--- config.mk ---
export PLATFORM = ihp-sg13g2
export DESIGN_NAME = rob_retire_unit
export DESIGN_NICKNAME = d
export VERILOG_FILES = /design/src/rtl/rob_retire_unit_pkg.sv /design/src/rtl/retire_prefix_sel.sv /design/src/rtl/rob_retire_unit.sv
export SDC_FILE = /design/constraint.sdc
export NUM_CORES = 1
export LEC_CHECK = 0
export BUFFER_PORTS_ARGS = -buffer_cell sg13g2_buf_2
export CAP_MARGIN = 10
export CORE_ASPECT_RATIO = 1.5
export CORE_MARGIN = 20
export CORE_UTILIZATION = 48
export DETAILED_ROUTE_END_ITERATION = 8
export PLACE_DENSITY_LB_ADDON = 0.08
export SLEW_MARGIN = 40
export SYNTH_ARGS = -nofsm -noshare
export SYNTH_HDL_FRONTEND = slang
export SYNTH_HIERARCHICAL = 1
export SYNTH_SLANG_ARGS = --single-unit
--- constraint.sdc ---
create_clock -name Clk -period 5.2 [get_ports Clk]
set_input_delay 0.52 -clock Clk [delete_from_list [all_inputs] [get_ports Clk]]
set_output_delay 0.52 -clock Clk [all_outputs]
set_load 0.005 [all_outputs]
--- src/rtl/rob_retire_unit_pkg.sv ---
// Shared retire/ROB core definitions: FSM state encoding, the "no exception"
// code and the number of head slots examined per cycle.
package rob_retire_unit_pkg;

  localparam int SLOTS    = 4;
  localparam int EXC_NONE = 0;

  typedef enum logic {
    ST_RUN   = 1'b0,
    ST_BLOCK = 1'b1
  } retire_state_t;

endpackage

--- src/rtl/retire_prefix_sel.sv ---
// Combinational prefix scan over the four oldest ROB entries.
// Ports:
//   i_valid/i_ready/i_break  per-entry flags, bit 0 oldest
//   i_excode                 per-entry exception codes, packed
//   i_hold                   force an empty group with no flush
//   o_count                  entries to retire (0..4)
//   o_term_idx               index of the entry that ended the group
//   o_is_break/o_is_exc      the group ended on a break / an exception
module retire_prefix_sel
  import rob_retire_unit_pkg::*;
#(
  parameter int EXC_W = 6
) (
  input  logic [SLOTS-1:0]       i_valid,
  input  logic [SLOTS-1:0]       i_ready,
  input  logic [SLOTS-1:0]       i_break,
  input  logic [SLOTS*EXC_W-1:0] i_excode,
  input  logic                   i_hold,
  output logic [2:0]             o_count,
  output logic [1:0]             o_term_idx,
  output logic                   o_is_break,
  output logic                   o_is_exc
);

  logic w_done;

  always_comb begin
    o_count    = '0;
    o_term_idx = '0;
    o_is_break = 1'b0;
    o_is_exc   = 1'b0;
    w_done     = i_hold;
    for (int i = 0; i < SLOTS; i++) begin
      if (!w_done) begin
        if (!(i_valid[i] && i_ready[i])) begin
          w_done = 1'b1;
        end else if (i_excode[i*EXC_W +: EXC_W] != EXC_W'(EXC_NONE)) begin
          // exception wins over break and the entry itself does not retire
          o_is_exc   = 1'b1;
          o_term_idx = 2'(i);
          w_done     = 1'b1;
        end else begin
          o_count = 3'(i + 1);
          if (i_break[i]) begin
            o_is_break = 1'b1;
            o_term_idx = 2'(i);
            w_done     = 1'b1;
          end
        end
      end
    end
  end

endmodule

--- src/rtl/rob_retire_unit.sv ---
// In-order retire stage behind the ROB. Retires the longest ready prefix of
// the four head entries, frees their destination registers, raises a flush
// on break/exception and blocks retirement for FLUSH_CYCLES after a flush.
// Ports:
//   Clk, Rest                 clock, async active-high reset
//   Head*                     four oldest ROB entries (bit/slice 0 oldest)
//   RetireHold                stall retirement
//   RetireNum                 entries popped by the ROB (registered)
//   RetireReg{1..4}{Able,Addr} register free strobes per slot
//   FlushAble/FlushPtr        one-cycle flush pulse and first discarded ptr
//   ExceptAble/ExceptCode     flush caused by an exception, with its code
//   CommitCount               running count of retired instructions
module rob_retire_unit
  import rob_retire_unit_pkg::*;
#(
  parameter int PTR_W        = 6,
  parameter int PREG_W       = 6,
  parameter int EXC_W        = 6,
  parameter int FLUSH_CYCLES = 2
) (
  input  logic                    Clk,
  input  logic                    Rest,
  input  logic [SLOTS-1:0]        HeadValid,
  input  logic [SLOTS-1:0]        HeadReady,
  input  logic [SLOTS-1:0]        HeadBreak,
  input  logic [SLOTS*EXC_W-1:0]  HeadExcode,
  input  logic [SLOTS-1:0]        HeadDestAble,
  input  logic [SLOTS*PREG_W-1:0] HeadDestPreg,
  input  logic [SLOTS*PTR_W-1:0]  HeadPtr,
  input  logic                    RetireHold,
  output logic [2:0]              RetireNum,
  output logic                    RetireReg1Able,
  output logic                    RetireReg2Able,
  output logic                    RetireReg3Able,
  output logic                    RetireReg4Able,
  output logic [PREG_W-1:0]       RetireReg1Addr,
  output logic [PREG_W-1:0]       RetireReg2Addr,
  output logic [PREG_W-1:0]       RetireReg3Addr,
  output logic [PREG_W-1:0]       RetireReg4Addr,
  output logic                    FlushAble,
  output logic [PTR_W-1:0]        FlushPtr,
  output logic                    ExceptAble,
  output logic [EXC_W-1:0]        ExceptCode,
  output logic [31:0]             CommitCount
);

  retire_state_t r_state, w_state_nxt;
  logic [2:0]    r_blk_cnt, w_blk_cnt_nxt;

  logic [2:0]                   r_num;
  logic [SLOTS-1:0]             r_able;
  logic [SLOTS-1:0][PREG_W-1:0] r_addr;
  logic                         r_flush;
  logic [PTR_W-1:0]             r_flush_ptr;
  logic                         r_exc;
  logic [EXC_W-1:0]             r_exc_code;
  logic [31:0]                  r_commit;

  logic                         w_eval;
  logic                         w_hold;
  logic [2:0]                   w_count;
  logic [1:0]                   w_term_idx;
  logic                         w_is_break;
  logic                         w_is_exc;
  logic                         w_flush;
  logic [PTR_W-1:0]             w_term_ptr;
  logic [PTR_W-1:0]             w_flush_ptr;
  logic [EXC_W-1:0]             w_exc_code;
  logic [SLOTS-1:0]             w_able;
  logic [SLOTS-1:0][PREG_W-1:0] w_addr;

  // The cycle after a non-zero pop the head inputs are stale, so skip it.
  assign w_eval = (r_state == ST_RUN) && (r_num == 3'd0);
  assign w_hold = RetireHold || !w_eval;

  retire_prefix_sel #(
    .EXC_W (EXC_W)
  ) u_prefix_sel (
    .i_valid    (HeadValid),
    .i_ready    (HeadReady),
    .i_break    (HeadBreak),
    .i_excode   (HeadExcode),
    .i_hold     (w_hold),
    .o_count    (w_count),
    .o_term_idx (w_term_idx),
    .o_is_break (w_is_break),
    .o_is_exc   (w_is_exc)
  );

  assign w_flush     = w_is_break || w_is_exc;
  assign w_term_ptr  = HeadPtr[w_term_idx*PTR_W +: PTR_W];
  // a break retires its own entry, so discarding starts one past it (wraps)
  assign w_flush_ptr = !w_flush   ? '0 :
                       w_is_break ? w_term_ptr + PTR_W'(1) : w_term_ptr;
  assign w_exc_code  = w_is_exc ? HeadExcode[w_term_idx*EXC_W +: EXC_W] : '0;

  always_comb begin
    w_able = '0;
    w_addr = '0;
    for (int k = 0; k < SLOTS; k++) begin
      if ((3'(k) < w_count) && HeadDestAble[k]) begin
        w_able[k] = 1'b1;
        w_addr[k] = HeadDestPreg[k*PREG_W +: PREG_W];
      end
    end
  end

  // FSM: state register
  always_ff @(posedge Clk or posedge Rest) begin
    if (Rest) begin
      r_state   <= ST_RUN;
      r_blk_cnt <= '0;
    end else begin
      r_state   <= w_state_nxt;
      r_blk_cnt <= w_blk_cnt_nxt;
    end
  end

  // FSM: next state
  always_comb begin
    w_state_nxt   = r_state;
    w_blk_cnt_nxt = r_blk_cnt;
    case (r_state)
      ST_RUN: begin
        if (w_flush) begin
          w_state_nxt   = ST_BLOCK;
          w_blk_cnt_nxt = 3'(FLUSH_CYCLES);
        end
      end
      ST_BLOCK: begin
        if (r_blk_cnt <= 3'd1) begin
          w_state_nxt   = ST_RUN;
          w_blk_cnt_nxt = '0;
        end else begin
          w_blk_cnt_nxt = r_blk_cnt - 3'd1;
        end
      end
      default: begin
        w_state_nxt   = ST_RUN;
        w_blk_cnt_nxt = '0;
      end
    endcase
  end

  // Output registers: everything below is zero unless this cycle evaluated.
  always_ff @(posedge Clk or posedge Rest) begin
    if (Rest) begin
      r_num       <= '0;
      r_able      <= '0;
      r_addr      <= '0;
      r_flush     <= 1'b0;
      r_flush_ptr <= '0;
      r_exc       <= 1'b0;
      r_exc_code  <= '0;
      r_commit    <= '0;
    end else begin
      r_num       <= w_count;
      r_able      <= w_able;
      r_addr      <= w_addr;
      r_flush     <= w_flush;
      r_flush_ptr <= w_flush_ptr;
      r_exc       <= w_is_exc;
      r_exc_code  <= w_exc_code;
      r_commit    <= r_commit + 32'(w_count);
    end
  end

  assign RetireNum      = r_num;
  assign RetireReg1Able = r_able[0];
  assign RetireReg2Able = r_able[1];
  assign RetireReg3Able = r_able[2];
  assign RetireReg4Able = r_able[3];
  assign RetireReg1Addr = r_addr[0];
  assign RetireReg2Addr = r_addr[1];
  assign RetireReg3Addr = r_addr[2];
  assign RetireReg4Addr = r_addr[3];
  assign FlushAble      = r_flush;
  assign FlushPtr       = r_flush_ptr;
  assign ExceptAble     = r_exc;
  assign ExceptCode     = r_exc_code;
  assign CommitCount    = r_commit;

endmodule
==> results by group, run 1 <==
STA
  – Actual slew at the worst max-slew pin: between 0.7 and 0.8 ns
  – Final Hold Fails: 0
  – Slew Limit Headroom: between 60 and 70%
  – Maximum clock rate: between 0.3 and 0.4 GHz
  – Hold slack: 0.281 ns
  – Max-fanout violation count: 1
  – Minimum clock period: around 2.8 ns
  – Fin worst setup slack: about 2.4 ns
  – Final Slew Violations: 0
  – Part of the cycle the worst path needs: between 50% and 60%
  – Final setup fails: 0
  – RSZ-0062 raised after global routing: false
  – Final clock skew: between 0.006 and 0.007 ns
  – Final TNS setup: 0 ns

Logic synthesis
  – Synth Instances: 320
  – Yosys Warn Count: 4
  – Seq/Total Area, Yosys: around three fifths
  – Syn_nets: 411
  – FF+latch count, synth: approximately 80
  – Mapped Avg Cell Area: ~21 um2
  – Netlist Area Pre-Place: around 6800 um2
  – Synth unique cells: 31

Setup path
  – Data arrival, critical path: 2.98 ns
  – Worst Path Required: between 5 and 6 ns
  – Worst-path fanout max: 7
  – Worst R2R Setup Slack: 2.44 ns
  – Worst r2r dst: FlushPtr[5]
  – Worst setup SP type: input pin
  – Reg2reg path depth: 11
  – RR Startpoint: RetireNum[0]
  – CP Capture Type: flip-flop
  – Critical path class: input pin to flip-flop

Clock network
  – Reg clk slew, reported paths: ~0.030 ns
  – Hold buffers post-CTS: 0
  – Post-CTS Setup Inserts: 0
  – Post-CTS sizing: 0
  – H-Tree Depth: 4
  – Sink Count: 81
  – CTS root buf: buf_8
  – Deepest clock path buffer count: 2
  – CTS tree: built
  – CTS buffer count: 17
  – Clock insertion delay at the later pin of the skew report: a little under 0.3 ns

Final layout
  – # fillers: about 630
  – Fin nets: approximately 610
  – Antenna Cells: 0
  – Most common cell after layout, fill and taps aside: buf_2
  – Most frequent cells in the layout: buf_2 (167), dfrbpq_1 (81), and2_1 (37)
  – Area growth, synth to finish: 35.1%
  – Layout cell share with drive strength beyond 1: 35.0%

Floorplan
  – # Taps: 0
  – Core box area: roughly 13,000 um2
  – I/O pin total: 168
  – Row count: 37
  – Vert. Die Dim: 185 um
  – Initial Util: 50.1%
  – Die extent in x: roughly 140 um
  – Die area: approximately 25,000 um2

Detailed routing
  – Initial drt markers: between 150 and 200
  – DR WL/cell: between 20 and 30 um
  – Metal4 WL: 195 um
  – Wl on Metal2: slightly below 9000 um
  – Metal3 WL post-DR: approximately 5800 um
  – Drt pass-1 iters: 4
  – Post-route ant nets: 0
  – Vias: approximately 2,900
  – DRC viols: 0
  – Vias per cell: between 5 and 6
  – WL final: roughly 15,000 um

Global routing
  – Initial antenna violation count: 0
  – First-pass GRT wire length: 21,500 um
  – Pin count of the biggest net entering global routing: 17
  – Tot GR Track Use: between 7 and 8%
  – GRT overflow: 0
  – Number of global-route vias before repair: ~2,900

Placement
  – Post-DP HPWL: ~12,000 um
  – Routability cong.: roughly 0.62
  – Input/output buffers: about 170
  – Placement-stage worst setup slack: approximately 2.1 ns

Power
  – Leak: approximately 0.34 uW
  – VDD IR max: approximately 1.3 mV
  – Final Power: between 1500 and 2000 uW
  – Power Density: approximately 180 nW/um2

Run status
  – Failing checks: fanout limit
  – Status: finished with violations

Worst hold path
  – Hold Path End: r_blk_cnt[0]
  – Hold path cells: 2
  – Worst hold path class: flip-flop to flip-flop
  – Hold_sp: r_blk_cnt[0]

Flow run
  – Max-cap check violation count: 0
-- report_power, final --
group          total [uW]  switching, uW  internal [uW]
sequential            871           6.68            864
combinational        73.4           34.8           38.5
clock                 667            198            468
total                1610            240           1370
-- registers in the layout (all words and copies together) (netlist names) --
| signal | cells |
|---|---|
| ExceptCode | 6 |
| RetireReg3Addr | 6 |
| ExceptAble | 1 |
| r_state | 1 |
| FlushPtr | 6 |
| RetireNum | 3 |
| RetireReg4Addr | 6 |
| r_blk_cnt | 3 |
| CommitCount | 32 |
| FlushAble | 1 |
| RetireReg1Addr | 6 |
| RetireReg2Addr | 6 |
| r_able | 4 |
-- worst max-delay path by stage --
stage / startpoint / end / slack [ns] / cells after the start
6_report: RetireHold / FlushPtr[5] / 2.39 / 12
3_5_place_dp: RetireHold / FlushPtr[5] / 2.12 / 12
3_3_place_gp: RetireHold / FlushPtr[5] / 2.18 / 12
2_1_floorplan: RetireHold / CommitCount[23] / 2.72 / 12
4_1_cts: RetireHold / FlushPtr[5] / 2.42 / 12
5_1_grt: RetireHold / FlushPtr[5] / 2.19 / 12
-- stage by stage --
stage	utilization [%]	instances	area (um2)
final	67.7	531	9130
after global routing	67.7	531	9130
after CTS	67.7	531	9130
after detailed placement	61.5	499	8300
after global placement	61.5	499	8300
after floorplan	-	320	6760
-- cell usage after synthesis (all sizes together) --
master,count,share of area [%]
dfrbpq,81,59
and2,37,5.0
xnor2,32,6.9
nor2,21,2.3
nand2,18,1.9
nand3,14,1.9
inv,13,1.0
mux4,12,6.8
nand4,12,1.9
buf,9,1.9
o21ai,9,1.2
a21oi,8,1.2
nor3,8,1.1
nor4,7,1.3
xor2,7,1.5
and3,5,0.94
or2,5,0.67
a22oi,4,0.64
and4,4,0.86
nor2b,4,0.54
nand3b,3,0.56
nand2b,2,0.27
or4,2,0.43
a21o,1,0.19
mux2,1,0.27
or3,1,0.19
-- critical path: stages --
cell and delay (ns):
buf_2 0.06, nor4_1 0.11, nand2b_1 0.08, nand3b_1 0.18
nor4_2 0.30, nand3_1 0.19, o21ai_1 0.66, mux4_1 0.40
nand3_1 0.17, nor3_1 0.15, xnor2_1 0.13, nor2_1 0.04
-- layout make-up --
class	instances	area, um2	area share, %
Timing Repair Buffer	188	1670	18.3
Clock inverter	15	81.6	0.894
Inverter	13	70.8	0.775
Sequential cell	81	3970	43.5
Clock buffer	17	749	8.21
Multi-Input combinational cell	217	2590	28.4
-- metal layers --
| layer | global-route usage [%] | vias up | share of wire, % |
|---|---|---|---|
| Metal5 | 0 | - | 0 |
| Metal2 | 22.4 | 1253 | 59 |
| Metal1 | - | 1598 | - |
| Metal4 | 0.227 | 0 | 1.3 |
| Metal3 | 11.1 | 29 | 39 |
-- cell families after synthesis --
logic type | count (synthesis) | synth area share (%)
simple gates | 143 | 19.8
compound gates | 22 | 3.19
mux | 13 | 7.03
xor+xnor | 39 | 8.38
buf+inv | 22 | 2.90
flops | 81 | 58.7
No activity file was read; power rests on OpenSTA's default activity.
==> run 2, diff against run 1 <==
Settings changed: CORE_UTILIZATION 48 to 45.
Clock period 5.2 ns to 2.52 ns, I/O delays scaled along.
==> run 2 against run 1 <==
Against the previous run:
- cell count is 1.1% higher
- combinational power is 100% higher
- sequential share of layout area is 0.24 points lower
- routed wire length is 4.2% higher
- the run still ends with fanout limit unresolved
- critical path depth is 1 higher
- power is 110% higher
- global-route usage is 0.14 points higher
- worst setup slack worse by 2.1 ns
- clock power is 110% higher
==> results by group, run 2 (synthesis gave the netlist of run 1 again) <==
Clock network
  – Deepest clock path buffer count: 2 (unchanged)
  – CTS root buf: buf_8
  – Reg clk slew, reported paths: 0.03 ns (about the same)
  – H-Tree Depth: 4 (unchanged)
  – Sink Count: 81 (unchanged)
  – CTS buffer count: 17 (unchanged)
  – Clock insertion delay at the later pin of the skew report: 0.30 ns (about the same)
  – CTS tree: built

STA
  – Actual slew at the worst max-slew pin: 0.388 ns (-0.408 ns)
  – Maximum clock rate: around 0.44 GHz
  – Final setup fails: 0 (unchanged)
  – Final clock skew: 0.0155 ns (+0.00903 ns)
  – Final TNS setup: 0 ns (unchanged)
  – Fin worst setup slack: 0.246 ns (-2.14 ns)
  – Part of the cycle the worst path needs: around nine tenths
  – Final Slew Violations: 0 (unchanged)
  – Slew Limit Headroom: 84.5% (+16 points)
  – RSZ-0062 raised after global routing: false
  – Max-fanout violation count: 1 (unchanged)
  – Final Hold Fails: 0 (unchanged)
  – Minimum clock period: 2.27 ns

Detailed routing
  – Vias per cell: 5.44 (+0.32%)
  – Initial drt markers: 150 (-1.3%)
  – DR WL/cell: 28.7 um (+3.0%)
  – Post-route ant nets: 0 (unchanged)
  – DRC viols: 0 (unchanged)
  – Drt pass-1 iters: 4 (unchanged)
  – Vias: 2,922 (+1.5%)
  – WL final: 15,400 um (+4.2%)

Floorplan
  – # Taps: 0 (unchanged)
  – Die area: 26,600 um2 (+5.0%)
  – Core box area: 14,300 um2 (+6.3%)
  – Row count: 38 (+2.7%)
  – Vert. Die Dim: 190 um (+2.6%)
  – Initial Util: 47.1% (-3.0 points)
  – I/O pin total: 168 (unchanged)
  – Die extent in x: 140 um (+2.3%)

Placement
  – Routability cong.: 0.636 (+2.5%)
  – Input/output buffers: 167 (unchanged)
  – Placement-stage worst setup slack: 0.118 ns (-2.00 ns)
  – Post-DP HPWL: 12,900 um (+3.7%)

Final layout
  – Area growth, synth to finish: 35.9%
  – Most frequent cells in the layout: buf_2 (169), dfrbpq_1 (81), and2_1 (37)
  – Most common cell after layout, fill and taps aside: buf_2
  – Post-layout util: 64.0% (-3.6 points)
  – Max reg flops: 32 (unchanged)
  – Fin nets: 615 (+0.99%)
  – Antenna Cells: 0 (unchanged)
  – Layout cell share with drive strength beyond 1: 35.2% (+0.17 points)

Worst hold path
  – Worst hold path class: input pin to flip-flop
  – Hold_sp: HeadDestPreg[15]
  – Hold Path End: RetireReg3Addr[3]
  – Hold path cells: 2 (unchanged)

Setup path
  – Worst Path Required: 2.70 ns (-2.66 ns)
  – Reg2reg path depth: 13 (+2)
  – RR Startpoint: RetireNum[0]
  – Worst-path fanout max: 7 (unchanged)
  – Data arrival, critical path: 2.45 ns (-0.53 ns)
  – Worst setup SP type: flip-flop
  – Worst r2r dst: FlushPtr[5]
  – Worst R2R Setup Slack: 0.25 ns (-2.19 ns)
  – Critical path class: flip-flop to flip-flop
  – CP Capture Type: flip-flop

Global routing
  – GRT Metal4 Usage: 0% (-0.23 points)
  – Grt Metal2 use: 22.7% (+0.31 points)
  – Number of global-route vias before repair: 3,037 (+3.2%)
  – GR peak layer: Metal2
  – First-pass GRT wire length: 23,200 um (+7.9%)
  – Tot GR Track Use: 8.13% (+0.14 points)
  – Initial antenna violation count: 0 (unchanged)
  – Metal3 Usage GRT: 11.2% (+0.18 points)
  – Pin count of the biggest net entering global routing: 17 (unchanged)
  – GRT overflow: 0 (unchanged)

Run status
  – Status: finished with violations
  – Failing checks: fanout limit

Power
  – Power Density: 362 nW/um2 (+110%)
  – Net switching fraction of the power: 14.9% (+0.021 points)
  – VDD IR max: 8.62 mV (+580%)
  – Final Power: 3320 uW (+110%)
  – Sequential power share: 54.1% (about the same)
  – Leak: 0.393 uW (+15%)
  – Comb power frac: 4.5% (about the same)
  – Internal power: 2830 uW (+110%)
  – Switching power: 496 uW (+110%)
  – Clk pwr share: 41.4% (about the same)

Flow run
  – Max-cap check violation count: 0 (unchanged)
run 2: cell types whose count changed in the layout (fill, tap and decap cells not counted):
cell	change
buf_1	+4
buf_2	+2
nor2_1	-1
nor2_2	+1
run 2: area by class of cell:
class | instances | area (um2)
Inverter | 13 | 70.8
Clock buffer | 17 | 749
Clock inverter | 15 | 81.6
Timing Repair Buffer | 194 | 1710
Fill cell | 698 | 5160
Sequential cell | 81 | 3970
Multi-Input combinational cell | 217 | 2600
run 2: worst max path at each step:
stage / from / to / slack, ns
floorplan: RetireHold / CommitCount[23] / 0.31
global placement: RetireHold / CommitCount[30] / 0.22
detailed placement: RetireHold / CommitCount[27] / 0.12
CTS: RetireNum[0] / CommitCount[27] / 0.19
global route: RetireNum[0] / CommitCount[31] / 0.01
finish: RetireNum[0] / FlushPtr[5] / 0.25
run 2: per-stage QoR:
stage          hold slack [ns]  cells  instance area [um2]
3_5_place_dp             0.272    503                 8330
3_3_place_gp             0.270    503                 8330
5_1_grt                 0.0616    537                 9180
2_1_floorplan            0.260    320                 6760
4_1_cts                 0.0773    535                 9160
6_report                0.0993    537                 9180
run 2: power by group through the flow:
stage               sequential [uW]  clock [uW]  combinational, uW
finish                         1800        1380                150
CTS                            1800        1400                151
detailed placement             1810           0                151
global placement               1810           0                147
global route                   1800        1450                166
floorplan                      1810           0               69.7
run 2: timing repair:
action	in CTS	in global routing
endpoints found under the setup margin	0	12
setup buffers	0	2
hold buffers	0	0
gates resized for setup	0	1
run 2: routing by layer:
layer | wire, um | share of wire, % | vias up
Metal3 | 6110 | 40 | 30
Metal2 | 9170 | 59 | 1286
Metal4 | 158 | 1.0 | 0
Metal1 | - | - | 1606
Metal5 | 0 | 0 | -
run 2: critical path, stage by stage (launching register included):
cell	delay [ns]
dfrbpq_1	0.19
nor4_1	0.16
nand2b_1	0.08
nand3b_1	0.19
nor4_2	0.21
buf_2	0.14
nand3_1	0.11
o21ai_1	0.13
buf_2	0.19
mux4_1	0.25
nand3_1	0.18
nor3_1	0.15
xnor2_1	0.12
nor2_1	0.04
==> run 3, diff against run 2 <==
Settings changed: ABC_AREA set to 1, REMOVE_ABC_BUFFERS set to 1.
==> run 3 against run 2 <==
Against the previous run:
- the flow finishes with violations (fanout limit, setup timing)
- register-to-register slack worse by 0.54 ns
- non-clock buffer count is 109 higher
- combinational power is 26% higher
- die area is 0.34% higher
- sequential cell count stayed put
- global-route usage is 0.82 points higher
- cell count is 36% higher
- power is 1.0% higher
- maximum frequency is 19% lower
==> results by group, run 3 <==
Floorplan
  – Initial Util: 46.1% (-1.0 points)
  – # Taps: 0 (unchanged)
  – Die area: 26,700 um2 (+0.34%)
  – I/O pin total: 168 (unchanged)
  – Row count: 39 (+2.6%)
  – Core box area: 14,700 um2 (+2.6%)
  – Vert. Die Dim: 190 um (+0.18%)
  – Die extent in x: 140 um (+0.16%)

Placement
  – Placement-stage worst setup slack: -0.406 ns (-0.525 ns)
  – Inst Count DP: 643 (+28%)
  – Input/output buffers: 167 (unchanged)
  – Routability cong.: 0.586 (-7.8%)
  – Placed Area: 8840 um2 (+6.1%)
  – Post-DP HPWL: 13,300 um (+3.0%)

Logic synthesis
  – Top cells by area, synth: dfrbpq_1 (58%), nor2b_1 (5.2%), a21oi_1 (4.9%)
  – Synth cell count leaders: dfrbpq_1 (81), inv_1 (50), nand2_1 (45)
  – FF+latch count, synth: 81 (unchanged)
  – Netlist Area Pre-Place: 6790 um2 (+0.46%)
  – Simple-gate share of the synthesized area: 23.1% (+3.3 points)
  – Multiplexer share of the synthesized area: 0.267% (-6.8 points)
  – Mapped Avg Cell Area: 16.8 um2 (-20%)
  – Most frequent cell after synthesis: dfrbpq_1
  – Post-synth top area cell: dfrbpq_1
  – Synth Instances: 403 (+26%)
  – Seq/Total Area, Yosys: 58.4% (-0.27 points)
  – Synth unique cells: 26 (-16%)
  – Synth top area share: 58.4% (-0.27 points)
  – Largest family of logic cells by synthesized area: simple AND/OR/NAND/NOR gates
  – XOR/XNOR Fraction of Synth Area: 4.28% (-4.1 points)
  – Yosys Warn Count: 4 (unchanged)
  – Compound-Gate Fraction of Synth Area: 8.82% (+5.6 points)
  – Dominant synthesized flop cell: dfrbpq_1

Final layout
  – Most frequent cells in the layout: buf_2 (172), buf_1 (126), dfrbpq_1 (81)
  – Fin nets: 808 (+31%)
  – Post-layout util: 69.6% (+5.6 points)
  – # fillers: 727 (+4.2%)
  – Layout cell share with drive strength beyond 1: 33.3% (-1.9 points)
  – Antenna Cells: 0 (unchanged)
  – Most common cell after layout, fill and taps aside: buf_2
  – Area growth, synth to finish: 50.9%
  – Max reg flops: 32 (unchanged)
  – Post-route insts no fill: 730 (+36%)
  – Post-route cell area: 10,200 um2 (+12%)

Global routing
  – GRT Metal4 Usage: 0.557% (+0.56 points)
  – Grt Metal2 use: 24.0% (+1.3 points)
  – Initial antenna violation count: 0 (unchanged)
  – Tot GR Track Use: 8.95% (+0.82 points)
  – Number of global-route vias before repair: 3,873 (+28%)
  – GRT overflow: 0 (unchanged)
  – Pin count of the biggest net entering global routing: 17 (unchanged)
  – First-pass GRT wire length: 26,100 um (+13%)
  – Metal3 Usage GRT: 12.7% (+1.5 points)
  – GR peak layer: Metal2

Power
  – Net switching fraction of the power: 15.1% (+0.23 points)
  – Sequential power share: 53.4% (-0.7 points)
  – Power Density: 328 nW/um2 (-9.5%)
  – Switching power: 509 uW (+2.6%)
  – Leak: 0.353 uW (-10%)
  – VDD IR max: 9.03 mV (+4.8%)
  – Comb power frac: 5.6% (+1.1 points)
  – Internal power: 2850 uW (+0.72%)
  – Clk pwr share: 41.0% (-0.4 points)

Clock network
  – Hold buffers post-CTS: 0 (unchanged)
  – CTS tree: built
  – Clock insertion delay at the later pin of the skew report: 0.29 ns (about the same)
  – Sink Count: 81 (unchanged)
  – Reg clk slew, reported paths: 0.03 ns (about the same)
  – CTS buffer count: 17 (unchanged)
  – H-Tree Depth: 4 (unchanged)
  – Deepest clock path buffer count: 2 (unchanged)
  – CTS root buf: buf_8

Setup path
  – Delay-heaviest family, CP: simple AND/OR/NAND/NOR gates
  – Worst setup SP type: flip-flop
  – Critical path class: flip-flop to flip-flop
  – CP bufs+invs: 2 (unchanged)
  – Worst Path Required: 2.70 ns (about the same)
  – Cell mode on critical path: nor3_2
  – CP Capture Type: flip-flop
  – Critical Path Max Stage Delay: 0.20 ns (-0.05 ns)
  – Data arrival, critical path: 2.99 ns (+0.54 ns)
  – Worst-path fanout max: 3 (-4)
  – CP cell instances: nor3_2 > nand3b_1 > nor3_2 > nand3_1 > nor3_2 > nand3_1 > nand2_1 > nand2_2 > o21ai_1 > nand2_1 > nand2_2 > nand4_1 > nor3_2 > nand4_1 > nor3_2 > nand4_1 > buf_2 > nor3_2 > nand3_1 > buf_1 > nor2_2 > nand3_1 > nand2_1 > nand2_1
  – Crit-path slowest cell: nand3_1

STA
  – Final setup fails: 17 (+17)
  – Part of the cycle the worst path needs: 112% (+21 points)
  – Final clock skew: 0.00882 ns (-0.00673 ns)
  – Actual slew at the worst max-slew pin: 0.221 ns (-0.166 ns)
  – Minimum clock period: 2.81 ns (+0.537 ns)
  – Slew Limit Headroom: 91.2% (+6.6 points)
  – Maximum clock rate: 0.356 GHz (-19%)
  – Max-fanout violation count: 1 (unchanged)
  – RSZ-0062 raised after global routing: true
  – Final Hold Fails: 0 (unchanged)
  – Fin worst setup slack: -0.291 ns (-0.537 ns)
  – Final Slew Violations: 0 (unchanged)

Detailed routing
  – Drt pass-1 iters: 4 (unchanged)
  – Initial drt markers: 185 (+23%)
  – Vias: 3,717 (+27%)
  – Post-route ant nets: 0 (unchanged)
  – WL final: 17,000 um (+10%)
  – DR WL/cell: 23.3 um (-19%)
  – DRC viols: 0 (unchanged)
  – Vias per cell: 5.09 (-6.4%)

Flow run
  – Max-cap check violation count: 0 (unchanged)

Run status
  – Status: finished with violations
  – Failing checks: fanout limit, setup timing

Worst hold path
  – Worst hold path class: input pin to flip-flop
run 3: layout make-up:
class | count | area (um2) | area share (%)
clock buffers | 17 | 749 | 7.31
inverters | 52 | 296 | 2.89
flip-flops and latches | 81 | 3970 | 38.7
repair buffers | 303 | 2570 | 25.1
clock inverters | 15 | 81.6 | 0.797
multi-input cells | 262 | 2580 | 25.2
run 3: worst paths after layout:
path / end / cells after the start / from / slack [ns]
min in group asynchronous: RetireReg1Addr[5] / 2 / Rest / 0.32
setup / recovery: CommitCount[31] / 24 / RetireNum[0] / -0.29
max in group asynchronous: ExceptAble / 5 / Rest / 1.58
hold reg to reg: CommitCount[28] / 1 / CommitCount[28] / 0.29
setup reg to reg: CommitCount[31] / 24 / RetireNum[0] / -0.29
hold / removal: RetireReg3Addr[0] / 2 / HeadDestPreg[12] / 0.11
run 3: cell families (layout without fill, tap and decap cells):
kind of cell,Yosys count,after routing
simple gates,177,177
mux,1,1
compound gates,64,64
xor+xnor,20,20
flops,81,81
buf+inv,60,387
run 3: per-stage QoR:
step	power (uW)	hold slack, ns	TNS [ns]
2_1_floorplan	1890	0.266	-5.77
3_3_place_gp	1970	0.275	-3.39
3_5_place_dp	1980	0.285	-4.43
4_1_cts	3380	0.0896	-0.969
5_1_grt	3450	0.0837	-8.03
6_report	3360	0.106	-3.04
run 3: power by group through the flow:
stage | Clock, uW | Sequential, uW | Combinational, uW
floorplan | 0 | 1810 | 77.6
global placement | 0 | 1810 | 167
detailed placement | 0 | 1810 | 173
CTS | 1400 | 1790 | 186
global route | 1450 | 1790 | 210
finish | 1380 | 1790 | 189
run 3: timing repair:
item / in CTS / in global routing
resized for setup: 24 / 16
setup buffers: 63 / 14
setup endpoints to repair: 14 / 52
pin swaps: 9 / 9
run 3: metal layers:
metal	up-vias	part of all wire (%)	routed length, um
Metal3	79	40	6850
Metal5	-	0.0059	1
Metal2	1635	56	9520
Metal1	2001	-	-
Metal4	2	3.7	622
